--- src/rtl/fsb_bridge_if.sv ---
// rtl/fsb_bridge_if.sv - Wishbone-side and FSB pin-side signal bundle for fsb_bridge
interface fsb_bridge_if #(
  parameter int ADDR_W = 16
);
  logic [ADDR_W-1:0] WB_ADRi;
  logic [7:0]        WB_DATi;
  logic [7:0]        WB_DATo;
  logic              WB_WEi;
  logic              WB_CYCi;
  logic              WB_STBi;
  logic              WB_ACKo;
  logic [ADDR_W-1:0] FSB_ADDR;
  logic [7:0]        FSB_DQo;
  logic [7:0]        FSB_DQi;
  logic              FSB_DQoe;
  logic              FSB_CEn;
  logic              FSB_OEn;
  logic              FSB_WEn;
  logic              FSB_RDY;
  logic              FSB_TMO;

  modport slave (
    input  WB_ADRi, WB_DATi, WB_WEi, WB_CYCi, WB_STBi, FSB_DQi, FSB_RDY,
    output WB_DATo, WB_ACKo, FSB_ADDR, FSB_DQo, FSB_DQoe, FSB_CEn, FSB_OEn,
           FSB_WEn, FSB_TMO
  );

  modport master (
    output WB_ADRi, WB_DATi, WB_WEi, WB_CYCi, WB_STBi, FSB_DQi, FSB_RDY,
    input  WB_DATo, WB_ACKo, FSB_ADDR, FSB_DQo, FSB_DQoe, FSB_CEn, FSB_OEn,
           FSB_WEn, FSB_TMO
  );
endinterface

--- src/rtl/fsb_bridge.sv ---
// rtl/fsb_bridge.sv - Wishbone classic slave to external FSB parallel bus bridge
module fsb_bridge #(
  parameter int ADDR_W  = 16,
  parameter int TIMEOUT = 255
) (
  input  logic       clk,
  input  logic       rst,
  input  logic       SYNC_MODE,
  input  logic [6:0] ASYNC_WAITCYCLE,
  fsb_bridge_if.slave bus
);
  localparam int TW = $clog2(TIMEOUT + 1);
  localparam logic [TW-1:0] TLAST = TW'(TIMEOUT - 1);

  typedef enum logic [2:0] {S_IDLE, S_SETUP, S_ACCESS, S_HOLD, S_ACK} state_t;

  state_t            r_state;
  logic              r_we;
  logic              r_mode;
  logic [6:0]        r_wait;
  logic [6:0]        r_wcnt;
  logic [TW-1:0]     r_tcnt;
  logic [7:0]        r_rdata;
  logic [ADDR_W-1:0] r_addr;
  logic [7:0]        r_dqo;
  logic [7:0]        r_dato;
  logic              r_ack;
  logic              r_dqoe;
  logic              r_cen;
  logic              r_oen;
  logic              r_wen;
  logic              r_tmo;

  logic              w_tmo_hit;
  logic              w_leave;
  logic [7:0]        w_cap;

  // Sync mode: a ready on the last allowed cycle still wins over the timeout.
  always_comb begin
    w_tmo_hit = r_mode && !bus.FSB_RDY && (r_tcnt == TLAST);
    w_leave   = r_mode ? (bus.FSB_RDY || w_tmo_hit) : (r_wcnt == r_wait);
    w_cap     = w_tmo_hit ? 8'hFF : bus.FSB_DQi;
  end

  always_ff @(posedge clk) begin
    if (rst) begin
      r_state <= S_IDLE;
      r_we    <= 1'b0;
      r_mode  <= 1'b0;
      r_wait  <= 7'd0;
      r_wcnt  <= 7'd0;
      r_tcnt  <= '0;
      r_rdata <= 8'h00;
      r_addr  <= '0;
      r_dqo   <= 8'h00;
      r_dato  <= 8'h00;
      r_ack   <= 1'b0;
      r_dqoe  <= 1'b0;
      r_cen   <= 1'b1;
      r_oen   <= 1'b1;
      r_wen   <= 1'b1;
      r_tmo   <= 1'b0;
    end else begin
      case (r_state)
        S_IDLE: begin
          if (bus.WB_CYCi && bus.WB_STBi) begin
            r_addr  <= bus.WB_ADRi;
            r_dqo   <= bus.WB_DATi;
            r_we    <= bus.WB_WEi;
            r_mode  <= SYNC_MODE;
            r_wait  <= ASYNC_WAITCYCLE;
            r_cen   <= 1'b0;
            r_dqoe  <= bus.WB_WEi;
            r_state <= S_SETUP;
          end
        end
        S_SETUP: begin
          r_oen   <= r_we;
          r_wen   <= !r_we;
          r_wcnt  <= 7'd0;
          r_tcnt  <= '0;
          r_state <= S_ACCESS;
        end
        S_ACCESS: begin
          if (w_leave) begin
            r_rdata <= w_cap;
            r_oen   <= 1'b1;
            r_wen   <= 1'b1;
            r_state <= S_HOLD;
            if (w_tmo_hit) r_tmo <= 1'b1;
          end else begin
            r_wcnt <= r_wcnt + 7'd1;
            if (r_tcnt != '1) r_tcnt <= r_tcnt + 1'b1;
          end
        end
        S_HOLD: begin
          r_cen   <= 1'b1;
          r_dqoe  <= 1'b0;
          r_ack   <= bus.WB_CYCi;
          if (!r_we) r_dato <= r_rdata;
          r_state <= S_ACK;
        end
        S_ACK: begin
          r_ack   <= 1'b0;
          r_state <= S_IDLE;
        end
        default: r_state <= S_IDLE;
      endcase
    end
  end

  assign bus.WB_DATo  = r_dato;
  assign bus.WB_ACKo  = r_ack;
  assign bus.FSB_ADDR = r_addr;
  assign bus.FSB_DQo  = r_dqo;
  assign bus.FSB_DQoe = r_dqoe;
  assign bus.FSB_CEn  = r_cen;
  assign bus.FSB_OEn  = r_oen;
  assign bus.FSB_WEn  = r_wen;
  assign bus.FSB_TMO  = r_tmo;
endmodule

--- src/flat_wrapper.sv ---
// flat-port wrapper written by rule: the top's interface ports become plain ports
module fsb_bridge_flat 
#(
  parameter int ADDR_W  = 16,
  parameter int TIMEOUT = 255
)
  (clk, rst, SYNC_MODE, ASYNC_WAITCYCLE, bus_WB_ADRi, bus_WB_DATi, bus_WB_WEi, bus_WB_CYCi, bus_WB_STBi, bus_FSB_DQi, bus_FSB_RDY, bus_WB_DATo, bus_WB_ACKo, bus_FSB_ADDR, bus_FSB_DQo, bus_FSB_DQoe, bus_FSB_CEn, bus_FSB_OEn, bus_FSB_WEn, bus_FSB_TMO);
  fsb_bridge_if #(.ADDR_W(ADDR_W)) bus_i ();
  input  logic clk;
  input  logic rst;
  input  logic SYNC_MODE;
  input  logic [6:0] ASYNC_WAITCYCLE;
  input wire logic [$bits(bus_i.WB_ADRi)-1:0] bus_WB_ADRi;
  input wire logic [$bits(bus_i.WB_DATi)-1:0] bus_WB_DATi;
  input wire logic [$bits(bus_i.WB_WEi)-1:0] bus_WB_WEi;
  input wire logic [$bits(bus_i.WB_CYCi)-1:0] bus_WB_CYCi;
  input wire logic [$bits(bus_i.WB_STBi)-1:0] bus_WB_STBi;
  input wire logic [$bits(bus_i.FSB_DQi)-1:0] bus_FSB_DQi;
  input wire logic [$bits(bus_i.FSB_RDY)-1:0] bus_FSB_RDY;
  output wire logic [$bits(bus_i.WB_DATo)-1:0] bus_WB_DATo;
  output wire logic [$bits(bus_i.WB_ACKo)-1:0] bus_WB_ACKo;
  output wire logic [$bits(bus_i.FSB_ADDR)-1:0] bus_FSB_ADDR;
  output wire logic [$bits(bus_i.FSB_DQo)-1:0] bus_FSB_DQo;
  output wire logic [$bits(bus_i.FSB_DQoe)-1:0] bus_FSB_DQoe;
  output wire logic [$bits(bus_i.FSB_CEn)-1:0] bus_FSB_CEn;
  output wire logic [$bits(bus_i.FSB_OEn)-1:0] bus_FSB_OEn;
  output wire logic [$bits(bus_i.FSB_WEn)-1:0] bus_FSB_WEn;
  output wire logic [$bits(bus_i.FSB_TMO)-1:0] bus_FSB_TMO;
  assign bus_i.WB_ADRi = bus_WB_ADRi;
  assign bus_i.WB_DATi = bus_WB_DATi;
  assign bus_i.WB_WEi = bus_WB_WEi;
  assign bus_i.WB_CYCi = bus_WB_CYCi;
  assign bus_i.WB_STBi = bus_WB_STBi;
  assign bus_i.FSB_DQi = bus_FSB_DQi;
  assign bus_i.FSB_RDY = bus_FSB_RDY;
  assign bus_WB_DATo = bus_i.WB_DATo;
  assign bus_WB_ACKo = bus_i.WB_ACKo;
  assign bus_FSB_ADDR = bus_i.FSB_ADDR;
  assign bus_FSB_DQo = bus_i.FSB_DQo;
  assign bus_FSB_DQoe = bus_i.FSB_DQoe;
  assign bus_FSB_CEn = bus_i.FSB_CEn;
  assign bus_FSB_OEn = bus_i.FSB_OEn;
  assign bus_FSB_WEn = bus_i.FSB_WEn;
  assign bus_FSB_TMO = bus_i.FSB_TMO;
  fsb_bridge #(.ADDR_W(ADDR_W), .TIMEOUT(TIMEOUT)) u_core (.clk(clk), .rst(rst), .SYNC_MODE(SYNC_MODE), .ASYNC_WAITCYCLE(ASYNC_WAITCYCLE), .bus(bus_i));
endmodule
--- config.mk ---
export PLATFORM = ihp-sg13g2
export DESIGN_NAME = fsb_bridge_flat
export DESIGN_NICKNAME = d
export VERILOG_FILES = /design/src/rtl/fsb_bridge_if.sv /design/src/rtl/fsb_bridge.sv /design/src/flat_wrapper.sv
export SDC_FILE = /design/constraint.sdc
export NUM_CORES = 1
export LEC_CHECK = 0
export BUFFER_PORTS_ARGS = -buffer_cell sg13g2_buf_2
export CORE_MARGIN = 20
export CORE_UTILIZATION = 45
export CTS_CLUSTER_SIZE = 6
export DETAILED_ROUTE_END_ITERATION = 7
export PLACE_DENSITY = 0.72
export SYNTH_ARGS = -nofsm -noshare
export SYNTH_HDL_FRONTEND = slang
export SYNTH_SLANG_ARGS = --single-unit
--- constraint.sdc ---
create_clock -name clk -period 1.1 [get_ports clk]
set_input_delay 0.22 -clock clk [delete_from_list [all_inputs] [get_ports clk]]
set_output_delay 0.22 -clock clk [all_outputs]
set_load 0.01 [all_outputs]
### Word level (Yosys, flattened, before mapping)

Index checks and enable logic that the tools add are counted.

* add/subtract/negate cells: 2
* equality and inequality tests: 11
* multiplexer cells: 18
* bitwise operators: 1
* reduce and logical (&&, ||, !) cells: 19

Operators with widths (number)
* $mux W8: 3
* $pmux W8 S2: 1
* $pmux W7 S2: 1
* $reduce_and A2 Y1: 7
* $pmux W3 S4: 1
* $pmux W1 S2: 5
* $add A8 B1 Y8 const B: 1
* $eq A8 B8 Y1 const B: 1
* $ne A8 B8 Y1 const B: 1
* $add A7 B1 Y7 const B: 1
* $eq A7 B7 Y1: 1
* $mux W7: 1
* $eq A3 B2 Y1 const B: 2
* $mux W3: 2
* $ne A2 B1 Y1 const B: 3
* $reduce_and A3 Y1: 2
* $reduce_bool A2 Y1: 3
* $mux W1: 4
* $eq A3 B1 Y1 const B: 1
* $eq A3 B3 Y1 const B: 1
* $logic_and A1 B1 Y1: 3
* $logic_not A3 Y1: 1
* $logic_not A1 Y1: 2
* $ne A2 B2 Y1 const B: 1
* other kinds (2): 2

* flip-flop bits (word level): 73
* output and inout port bits: 38
* word-level logic and storage cells: 67

### Depth between registers and ports, before layout

Gate-level depths: netlist of run 1.

* depth in word-level cells: 7
* gate-level depth with buffers: 8
* mapped depth without buffers: 6

### Worst setup path after synthesis of run 1

OpenSTA, ideal clock, no wires.

* path kind: register to register
* from: reg u_core.r_tcnt[0]
* to: reg u_core.r_tcnt[3]
* setup time: 0.122 ns
* data arrival time: 1.042 ns
* required time: 0.978 ns
* setup slack: -0.064 ns
* cell stages (with the launch flop): 9
* buffers on the path: 2
* path through: dfrbpq_1 -> nand2_1 -> or2_1 -> buf_1 -> or2_2 -> nand4_1 -> buf_2 -> nor3_1 -> mux2_1

* word-level cells in the longest chain between the ends: 6
* elaborated cells on any way between the ends: 12
* those cells by class: add/sub (1); eq/ne (4); mux (4); reduce/logical (3)

RTL lines
* start, declared: RTL line fsb_bridge.sv:22 `logic [TW-1:0] r_tcnt;`
* start signal, assigned: RTL line fsb_bridge.sv:93 `if (r_tcnt != '1) r_tcnt <= r_tcnt + 1'b1;`
* parallel branches: the longest is 6 deep, another holds $add A8 B1 Y8

Several ways; the timed one is not identified. The select of a mux whose other input is x is not followed.
A chain may end at the register's enable or synchronous reset.

### Worst setup path in the final report of run 1

* from: reg u_core.r_tcnt[6]
* to: reg u_core.r_wcnt[1]

* word-level cells in the longest chain between the ends: 6

RTL lines
* $eq A8 B8 Y1: RTL line fsb_bridge.sv:40 `w_tmo_hit = r_mode && !bus.FSB_RDY && (r_tcnt == TLAST);`
* $logic_and A1 B1 Y1: RTL line fsb_bridge.sv:40
* $logic_or A1 B1 Y1: RTL line fsb_bridge.sv:41 `w_leave = r_mode ? (bus.FSB_RDY || w_tmo_hit) : (r_wcnt == r_wait);`
* $mux W1: RTL line fsb_bridge.sv:41
* $ne A2 B2 Y1 (no source line)
* $reduce_and A2 Y1 (no source line)
* end signal, assigned: RTL line fsb_bridge.sv:92 `r_wcnt <= r_wcnt + 7'd1;`
* end, declared: RTL line fsb_bridge.sv:21 `logic [6:0] r_wcnt;`

No other way between the ends.

==> results.yml, run 1 <==
power_and_ir_drop:
  irDropWorstVdd_uv: 12000
  power_density_mw_per_mm2: 745
  p_clk_share_pct: 29.9
  p_int_uw: 5280
  power_switching_share_pct: 18.3
  power.leakage_uw: 0.333
  p_seq_share_pct: 58.6
  p_total_uw: 6460
  power_frac_comb_pct: 11.5
  p_sw_uw: 1180
sta:
  rsz0062_at_grt: "yes"
  timing.final.crit_share_pct: 113
  period_needed_ns: 1.24
  fmax_mhz: 805
  slew_headroom_pct: 90.5
  worst_pin_slew_ns: 0.238
  fin_tns_setup_ns: -1.99
  hold_viol: 0
  setup_violations: 26
  slew_viol_final: 0
  setup_slack_ns: -0.142
  final.setup_skew_ns: 0.0130
  drv_fanout: 1
placement:
  placed_area_sq_mm: 0.00801
  port_buffers: 83
  place_inst: 582
  gp_congestion: 0.570
  detailed_place_hpwl_mm: 10.4
  post-place-ws_ns: -0.146
route:
  vias: 3171
  routed_via_density: 5.07
  detail_route.first_pass.iterations: 4
  drt-total-wl_mm: 12.9
  drt_iter0_markers: 158
  ant_nets: 0
  drc: 0
  wl_per_cell_um: 20.7
clock_tree:
  clockBufferDepth: 2
  clkTransAtPathRegs_ns: 0.03
  cts_made_buffers: 17
  cts.sinks: 73
  clk_latency_ns: 0.34
  ctsHoldBuffers: 0
  cts_tree: "done"
  root_buffer: "buf_4"
  htreeDepth: 4
layout:
  fillerInstances: 732
  final_cell_count_no_fill: 626
  nNetsFinal: 659
  mostFrequentLayoutCells: "buf_2, nand2_1, tiehi"
  drive_above_1_share_pct: 24.1
  final_cell_area_sq_mm: 0.00867
  final_common_cell: "buf_2"
  antennaDiodeCount: 0
  syn2layout_area_growth_pct: 37.7
grt:
  grt_max_degree: 17
  grt_pass1_vias: 3250
  grtUsageTotal_pct: 7.27
  grt_overflow: 0
  antenna_found_initial: 0
  grt_pass1_wl_mm: 20.1
floorplan:
  die_width_um: 158
  taps: 0
  rows: 30
  die-area_sq_mm: 0.0251
  die_h_um: 158
  ios: 84
  core_sq_mm: 0.0134
  start_util_pct: 47.0
critical_path:
  crit_fanout: 5
  r2r_setup_slack_ns: -0.14
  critPathCaptureType: "flop"
  rr_endpoint: "u_core.r_wcnt[1]$_SDFFE_PP0P_"
  crit_required_ns: 1.31
  crit_type: "flop to flop"
  reg2reg_from: "u_core.r_tcnt[6]$_SDFFE_PP0P_"
  reg2regPathDepth: 9
  start_kind: "flop"
  worst_ep_arrival_time_ns: 1.45
synthesis:
  synthCells: 379
  ys_seq_area_share_pct: 56.8
  synth_comb_area_leader: "simple AND/OR/NAND/NOR gates"
  synth_mux_area_share_pct: 0.864
  ys_types: 32
  synth_compound_gate_area_share_pct: 12.6
  synthesis.area_sq_mm: 0.00630
  yosys.area_share.xor_xnor_pct: 1.84
  yosys.area_share.simple_pct: 22.3
  ys_ff_latch: 73
  synth_warnings: 1
  postSynthAreaPerCell_sq_um: 16.6
worst_hold_path:
  hp-start: "SYNC_MODE"
  hold_path.class: "input port to flop"
  min_to: "u_core.r_mode$_SDFFE_PP0P_"
  hold_depth: 3
job:
  max-cap-violations: 0
run_status:
  status: "complete, but fails checks"
  violations: "fanout limit, setup timing"
[cell families after synthesis]
family	count (synthesis)
simple gates	167
compound gates	81
flops	73
buf+inv	46
xor+xnor	8
mux	3
other cells	1
[synthesized netlist by cell type (all sizes together)]
cell	number	area, sq um
xor2	7	102
nand2	102	751
nor4	6	87.1
xnor2	1	14.5
nand4	7	76.2
a22oi	2	21.7
o21ai	16	145
or3	1	12.7
dfrbpq	73	3580
inv	26	142
nand3b	3	38.1
nand3	5	45.4
nor2	15	109
nand2b	4	36.3
tiehi	1	7.26
buf	20	203
a221oi	8	116
or2	4	38.1
or4	4	58.1
a21oi	53	486
mux2	3	54.4
nor2b	2	25.4
a21o	2	25.4
and2	7	63.5
nor3	7	63.5
[metrics by stage]
stage          hold WS [ns]  util, %
2_1_floorplan         0.266        -
4_1_cts              0.0424     64.3
3_5_place_dp          0.285     59.8
6_report             0.0523     64.8
3_3_place_gp          0.279     59.8
5_1_grt              0.0138     64.8
[per-layer routing]
| layer | GRT usage, % | wire [um] | up-vias |
|---|---|---|---|
| Metal5 | 0 | 0 | - |
| Metal4 | 0 | 312 | 0 |
| Metal3 | 10.9 | 5310 | 50 |
| Metal2 | 19.1 | 7310 | 1386 |
| Metal1 | - | - | 1735 |
[how the worst max path moves through the flow]
stage / slack, ns / to / from
2_1_floorplan: 0.004 / u_core.r_rdata[0]$_SDFFE_PP0P_ / u_core.r_tcnt[5]$_SDFFE_PP0P_
3_3_place_gp: -0.07 / u_core.r_tcnt[5]$_SDFFE_PP0P_ / u_core.r_tcnt[3]$_SDFFE_PP0P_
3_5_place_dp: -0.15 / u_core.r_wcnt[1]$_SDFFE_PP0P_ / u_core.r_tcnt[5]$_SDFFE_PP0P_
4_1_cts: -0.12 / u_core.r_rdata[6]$_SDFFE_PP0P_ / u_core.r_tcnt[7]$_SDFFE_PP0P_
5_1_grt: -0.22 / u_core.r_rdata[3]$_SDFFE_PP0P_ / u_core.r_tcnt[7]$_SDFFE_PP0P_
6_report: -0.14 / u_core.r_wcnt[1]$_SDFFE_PP0P_ / u_core.r_tcnt[6]$_SDFFE_PP0P_
[sequential cells by signal, indices dropped and copies added, names as in the netlist, 3 cells and up]
name	flops
u_core.bus.FSB_DQo	8
u_core.r_tcnt	8
u_core.bus.FSB_ADDR	16
u_core.r_rdata	8
u_core.bus.WB_DATo	8
u_core.r_wcnt	7
u_core.r_state	3
u_core.r_wait	7
[worst max-delay path, stage by stage, from the launching register on]
cell and delay [ns]:
dfrbpq_1 0.18, nand4_1 0.17, nor4_2 0.16, o21ai_1 0.11, buf_1 0.09, nand2_2 0.05
buf_2 0.09, buf_8 0.08, nor4_1 0.04, or3_1 0.15
[timing repair]
action,4_1_cts,5_1_grt
gates resized for setup,10,10
setup endpoints to repair,24,35
setup buffers,9,5
endpoints found under the hold margin,0,0
pin swaps,14,15
[cell type report]
type | instances | area [sq um] | area share [%]
Multi-Input combinational cell | 259 | 2450 | 28.2
Inverter | 26 | 142 | 1.63
Tie cell | 73 | 530 | 6.11
Clock buffer | 25 | 450 | 5.19
Timing Repair Buffer | 163 | 1480 | 17.1
Clock inverter | 7 | 38.1 | 0.439
Sequential cell | 73 | 3580 | 41.3
[power by group through the flow]
stage / registers (uW) / clock network (uW) / logic (uW)
after floorplan: 3830 / 0 / 318
after global placement: 3820 / 0 / 608
after detailed placement: 3820 / 0 / 624
after CTS: 3790 / 1980 / 678
after global routing: 3790 / 2080 / 812
final: 3790 / 1930 / 742
(Power assumes the default switching activity.)
==> run 2: changes to the inputs <==
Settings changed: SKIP_CTS_REPAIR_TIMING set to 1.
==> run 2 against run 1 <==
The run still ends with fanout limit, setup timing unresolved. Via count down 0.76%. Non-clock buffer count down 8. Clock power about the same. Power fell by 1.4%. First-iteration DRC count is 17% higher. Largest cell class unchanged. Utilization fell by 0.91 points. Critical path type unchanged.
==> results.yml, run 2 (synthesis gave the netlist of run 1 again) <==
critical_path:
  start_kind: "flop"
  r2r_setup_slack_ns: -0.16
  crit_required_ns: 1.31
  cp_cell_sequence: "nand4_1, nor4_2, o21ai_1, buf_1, and2_2, a21oi_1, or3_1"
  reg2regPathDepth: 7
  slowest_delay_ns: 0.20
  cp_slowest_cell: "nor4_2"
  startpoint: "u_core.r_tcnt[5]$_SDFFE_PP0P_"
  crit_type: "flop to flop"
  crit_fanout: 7
  reg2reg_from: "u_core.r_tcnt[5]$_SDFFE_PP0P_"
  critPathCaptureType: "flop"
  worst_ep_arrival_time_ns: 1.47
  rr_endpoint: "u_core.r_wcnt[1]$_SDFFE_PP0P_"
  crit_path_end: "u_core.r_wcnt[1]$_SDFFE_PP0P_"
sta:
  timing.final.crit_share_pct: 115
  rsz0062_at_grt: "yes"
  setup_slack_ns: -0.163
  period_needed_ns: 1.26
  hold_ws_ns: 0.0525
  slew_headroom_pct: 91.5
  hold_viol: 0
  fmax_mhz: 792
  final.setup_skew_ns: 0.0128
  setup_violations: 26
  worst_pin_slew_ns: 0.212
  drv_fanout: 1
  slew_viol_final: 0
clock_tree:
  root_buffer: "buf_4"
  clockBufferDepth: 2
  clk_latency_ns: 0.33
  cts_made_buffers: 17
  htreeDepth: 4
  clkTransAtPathRegs_ns: 0.03
  cts_tree: "done"
  cts.sinks: 73
floorplan:
  taps: 0
  die_h_um: 158
  die_width_um: 158
  die-area_sq_mm: 0.0251
  start_util_pct: 47.0
  rows: 30
  core_sq_mm: 0.0134
  ios: 84
placement:
  port_buffers: 83
  detailed_place_hpwl_mm: 10.4
  gp_congestion: 0.570
  post-place-ws_ns: -0.146
power_and_ir_drop:
  p_seq_share_pct: 59.4
  power_density_mw_per_mm2: 745
  p_int_uw: 5220
  irDropWorstVdd_uv: 12000
  power.leakage_uw: 0.338
  p_clk_share_pct: 30.3
  power_frac_comb_pct: 10.3
  p_total_uw: 6370
  p_sw_uw: 1150
  power_switching_share_pct: 18.1
route:
  vias: 3147
  drt_iter0_markers: 185
  ant_nets: 0
  drt-total-wl_mm: 12.7
  routed-wl-metal3_mm: 5.30
  drc: 0
  dr_wl_metal4_um: 318
  wl_metal2_mm: 7.08
  wl_per_cell_um: 20.6
  detail_route.first_pass.iterations: 4
  routed_via_density: 5.09
grt:
  grt_max_degree: 17
  grtUsageTotal_pct: 7.23
  grt_pass1_vias: 3227
  grt_pass1_wl_mm: 20.0
  grt_overflow: 0
  antenna_found_initial: 0
layout:
  largest_reg_flops: 16
  antennaDiodeCount: 0
  fillerInstances: 739
  nNetsFinal: 651
  drive_above_1_share_pct: 22.8
  syn2layout_area_growth_pct: 35.8
  mostFrequentLayoutCells: "nand2_1, buf_2, tiehi"
run_status:
  status: "complete, but fails checks"
  violations: "fanout limit, setup timing"
job:
  max-cap-violations: 0
worst_hold_path:
  hold_path.class: "input port to flop"
## run 2: cell types whose count changed in the layout (fill, tap and decap cells not counted), moves of 2 or more
cell,before,now
buf_1,63,59
buf_2,99,97
buf_8,22,20
dfrbpq_1,70,72
dfrbpq_2,3,1
## run 2: power by group through the flow
stage          clock [uW]  combinational [uW]  sequential, uW
6_report             1930                 656            3790
5_1_grt              2080                 725            3790
4_1_cts              1980                 627            3790
3_5_place_dp            0                 624            3820
3_3_place_gp            0                 608            3820
2_1_floorplan           0                 318            3830
## run 2: area by class of cell
class                           instances  area [sq um]  share of cell area, %
Clock buffer                           25           450                   5.26
Clock inverter                          7          38.1                  0.446
Inverter                               26           142                   1.66
Multi-Input combinational cell        259          2420                   28.4
Sequential cell                        73          3580                   41.9
Tie cell                               73           530                   6.20
Timing Repair Buffer                  155          1390                   16.2
## run 2: how the worst min path moves through the flow
stage                                         startpoint                                   to  slack, ns  depth (start not counted)
final                                          SYNC_MODE           u_core.r_mode$_SDFFE_PP0P_       0.05                          3
after global routing                      bus_WB_ADRi[5]  u_core.bus.FSB_ADDR[5]$_SDFFE_PP0P_       0.01                          3
after CTS                                      SYNC_MODE           u_core.r_mode$_SDFFE_PP0P_       0.04                          3
after detailed placement  u_core.r_rdata[3]$_SDFFE_PP0P_   u_core.bus.WB_DATo[3]$_SDFFE_PP0P_       0.28                          2
after global placement    u_core.r_rdata[3]$_SDFFE_PP0P_   u_core.bus.WB_DATo[3]$_SDFFE_PP0P_       0.28                          2
after floorplan            u_core.r_tcnt[7]$_SDFFE_PP0P_        u_core.r_tcnt[7]$_SDFFE_PP0P_       0.27                          2
## run 2: critical path: cells and delay by family (launching register included)
family | cells | cell delay [ns]
buf+inv | 1 | 0.10
flops | 1 | 0.19
compound gates | 2 | 0.25
simple gates | 4 | 0.61
## run 2: layer usage
layer / GRT usage (%) / share of wire [%] / up-vias
Metal4: 0 / 2.5 / 0
Metal5: 0 / 0 / -
Metal1: - / - / 1719
Metal3: 10.9 / 42 / 56
Metal2: 18.9 / 56 / 1372
## run 2: metrics by stage
step           setup TNS [ns]  instances  utilization [%]  area, sq um
2_1_floorplan               0        451                -         6860
3_3_place_gp           -0.427        582             59.8         8010
3_5_place_dp            -1.82        582             59.8         8010
4_1_cts                 -1.97        614             63.4         8490
5_1_grt                 -4.65        618             63.8         8550
6_report                -2.72        618             63.8         8550
==> run 3: changes to the inputs <==
Settings changed: CORE_UTILIZATION 45 to 49, CTS_CLUSTER_DIAMETER set to 60, PLACE_DENSITY 0.72 to 0.78.
==> run 3 against run 2 <==
Sequential share of layout area about the same. Non-clock buffer count down 1. Final cell count down 0.16%. Clock-buffer cell count unchanged. Fmax up 0.85%. Setup slack better by 0.011 ns. The flow still finishes with violations (fanout limit, setup timing).
==> results.yml, run 3 (synthesis gave the netlist of run 1 again) <==
route:
  detail_route.first_pass.iterations: 4
  vias: 3140
  routed_via_density: 5.09
  wl_per_cell_um: 20.9
  drt_iter0_markers: 145
  ant_nets: 0
  drc: 0
  drt-total-wl_mm: 12.9
layout:
  final_cell_area_sq_mm: 0.00856
  antennaDiodeCount: 0
  mostFrequentLayoutCells: "nand2_1, buf_2, tiehi"
  nNetsFinal: 650
  syn2layout_area_growth_pct: 35.9
  drive_above_1_share_pct: 22.5
  largest_reg_flops: 16
  final_common_cell: "nand2_1"
  fillerInstances: 616
critical_path:
  crit_required_ns: 1.28
  worst_ep_arrival_time_ns: 1.43
  crit_type: "flop to flop"
  critPathCaptureType: "flop"
  crit_fanout: 8
  start_kind: "flop"
grt:
  grtUsageTotal_pct: 7.54
  grt_pass1_vias: 3205
  grt_max_degree: 17
  antenna_found_initial: 0
  grt_pass1_wl_mm: 20.1
  grt_overflow: 0
clock_tree:
  cts_made_buffers: 17
  cts_tree: "done"
  clockBufferDepth: 2
  clk_latency_ns: 0.33
  root_buffer: "buf_4"
  clkTransAtPathRegs_ns: 0.04
  htreeDepth: 4
  cts.sinks: 73
sta:
  fin_tns_setup_ns: -2.37
  setup_slack_ns: -0.152
  timing.final.crit_share_pct: 114
  period_needed_ns: 1.25
  drv_fanout: 1
  slew_headroom_pct: 91.6
  hold_viol: 0
  worst_pin_slew_ns: 0.211
  rsz0062_at_grt: "yes"
  setup_violations: 26
  final.setup_skew_ns: 0.00461
  fmax_mhz: 798
  slew_viol_final: 0
floorplan:
  ios: 84
  die-area_sq_mm: 0.0235
  rows: 29
  die_h_um: 153
  die_width_um: 153
  start_util_pct: 50.9
  taps: 0
  core_sq_mm: 0.0124
placement:
  detailed_place_hpwl_mm: 10.2
  post-place-ws_ns: -0.157
  placed_area_sq_mm: 0.00799
  port_buffers: 83
  gp_congestion: 0.570
power_and_ir_drop:
  p_sw_uw: 1170
  power.leakage_uw: 0.279
  p_seq_share_pct: 59.2
  power_switching_share_pct: 18.4
  irDropWorstVdd_uv: 18500
  power_frac_comb_pct: 10.5
  p_int_uw: 5220
  power_density_mw_per_mm2: 748
  p_clk_share_pct: 30.4
run_status:
  status: "complete, but fails checks"
  violations: "fanout limit, setup timing"
job:
  max-cap-violations: 0
worst_hold_path:
  hold_path.class: "input port to flop"
## run 3: cell types whose count changed in the layout (fill, tap and decap cells not counted)
| cell | change |
|---|---|
| buf_2 | -3 |
| buf_1 | +2 |
| buf_4 | -1 |
| buf_8 | +1 |
| nand2_1 | +1 |
| nand2_2 | -1 |
| nor2_1 | -1 |
| nor2_2 | +1 |
| nor4_1 | -1 |
| nor4_2 | +1 |
## run 3: final timing paths
check                                                    startpoint                             endpoint  slack, ns  depth (start not counted)
worst min register to register  u_core.bus.FSB_ADDR[0]$_SDFFE_PP0P_  u_core.bus.FSB_ADDR[0]$_SDFFE_PP0P_       0.30                          2
worst max-delay path                  u_core.r_tcnt[6]$_SDFFE_PP0P_       u_core.r_rdata[5]$_SDFFE_PP0P_      -0.15                          7
worst min-delay path                                 bus_WB_ADRi[1]  u_core.bus.FSB_ADDR[1]$_SDFFE_PP0P_       0.06                          3
worst max register to register        u_core.r_tcnt[6]$_SDFFE_PP0P_       u_core.r_rdata[5]$_SDFFE_PP0P_      -0.15                          7
## run 3: metal layers
metal	global-route usage, %	vias to the layer above	wire [um]
Metal5	0	-	0
Metal3	11.1	57	5330
Metal1	-	1709	-
Metal4	0	0	307
Metal2	20.1	1374	7230
## run 3: final cells by class
cell class / count / area, sq um / share of cell area, %
timing repair buffer: 154 / 1380 / 16.2
sequential: 73 / 3580 / 41.8
clock inverter: 7 / 38.1 / 0.445
clock buffer: 25 / 450 / 5.26
multi-input combinational: 259 / 2430 / 28.5
inverter: 26 / 142 / 1.65
tie: 73 / 530 / 6.19
## run 3: worst max-delay path, cell delays in order, from the launching register on
cell	delay, ns
dfrbpq_1	0.18
nand4_1	0.20
nor4_2	0.15
o21ai_1	0.16
nand2_2	0.09
nand2_2	0.07
buf_8	0.10
a221oi_1	0.16
## run 3: stage by stage
step           power [uW]  std cells  utilization, %  hold WS (ns)
3_3_place_gp         4410        582            64.6         0.280
6_report             6400        617            69.2        0.0586
2_1_floorplan        4150        451               -         0.266
5_1_grt              6600        617            69.2        0.0384
3_5_place_dp         4430        582            64.6         0.287
4_1_cts              6370        614            68.6        0.0459
## run 3: power by group through the flow
| stage | Combinational [uW] | Clock, uW | Sequential [uW] |
|---|---|---|---|
| after floorplan | 318 | 0 | 3830 |
| final | 669 | 1940 | 3790 |
| after global placement | 587 | 0 | 3820 |
| after detailed placement | 609 | 0 | 3820 |
| after global routing | 731 | 2080 | 3790 |
| after CTS | 612 | 1970 | 3790 |
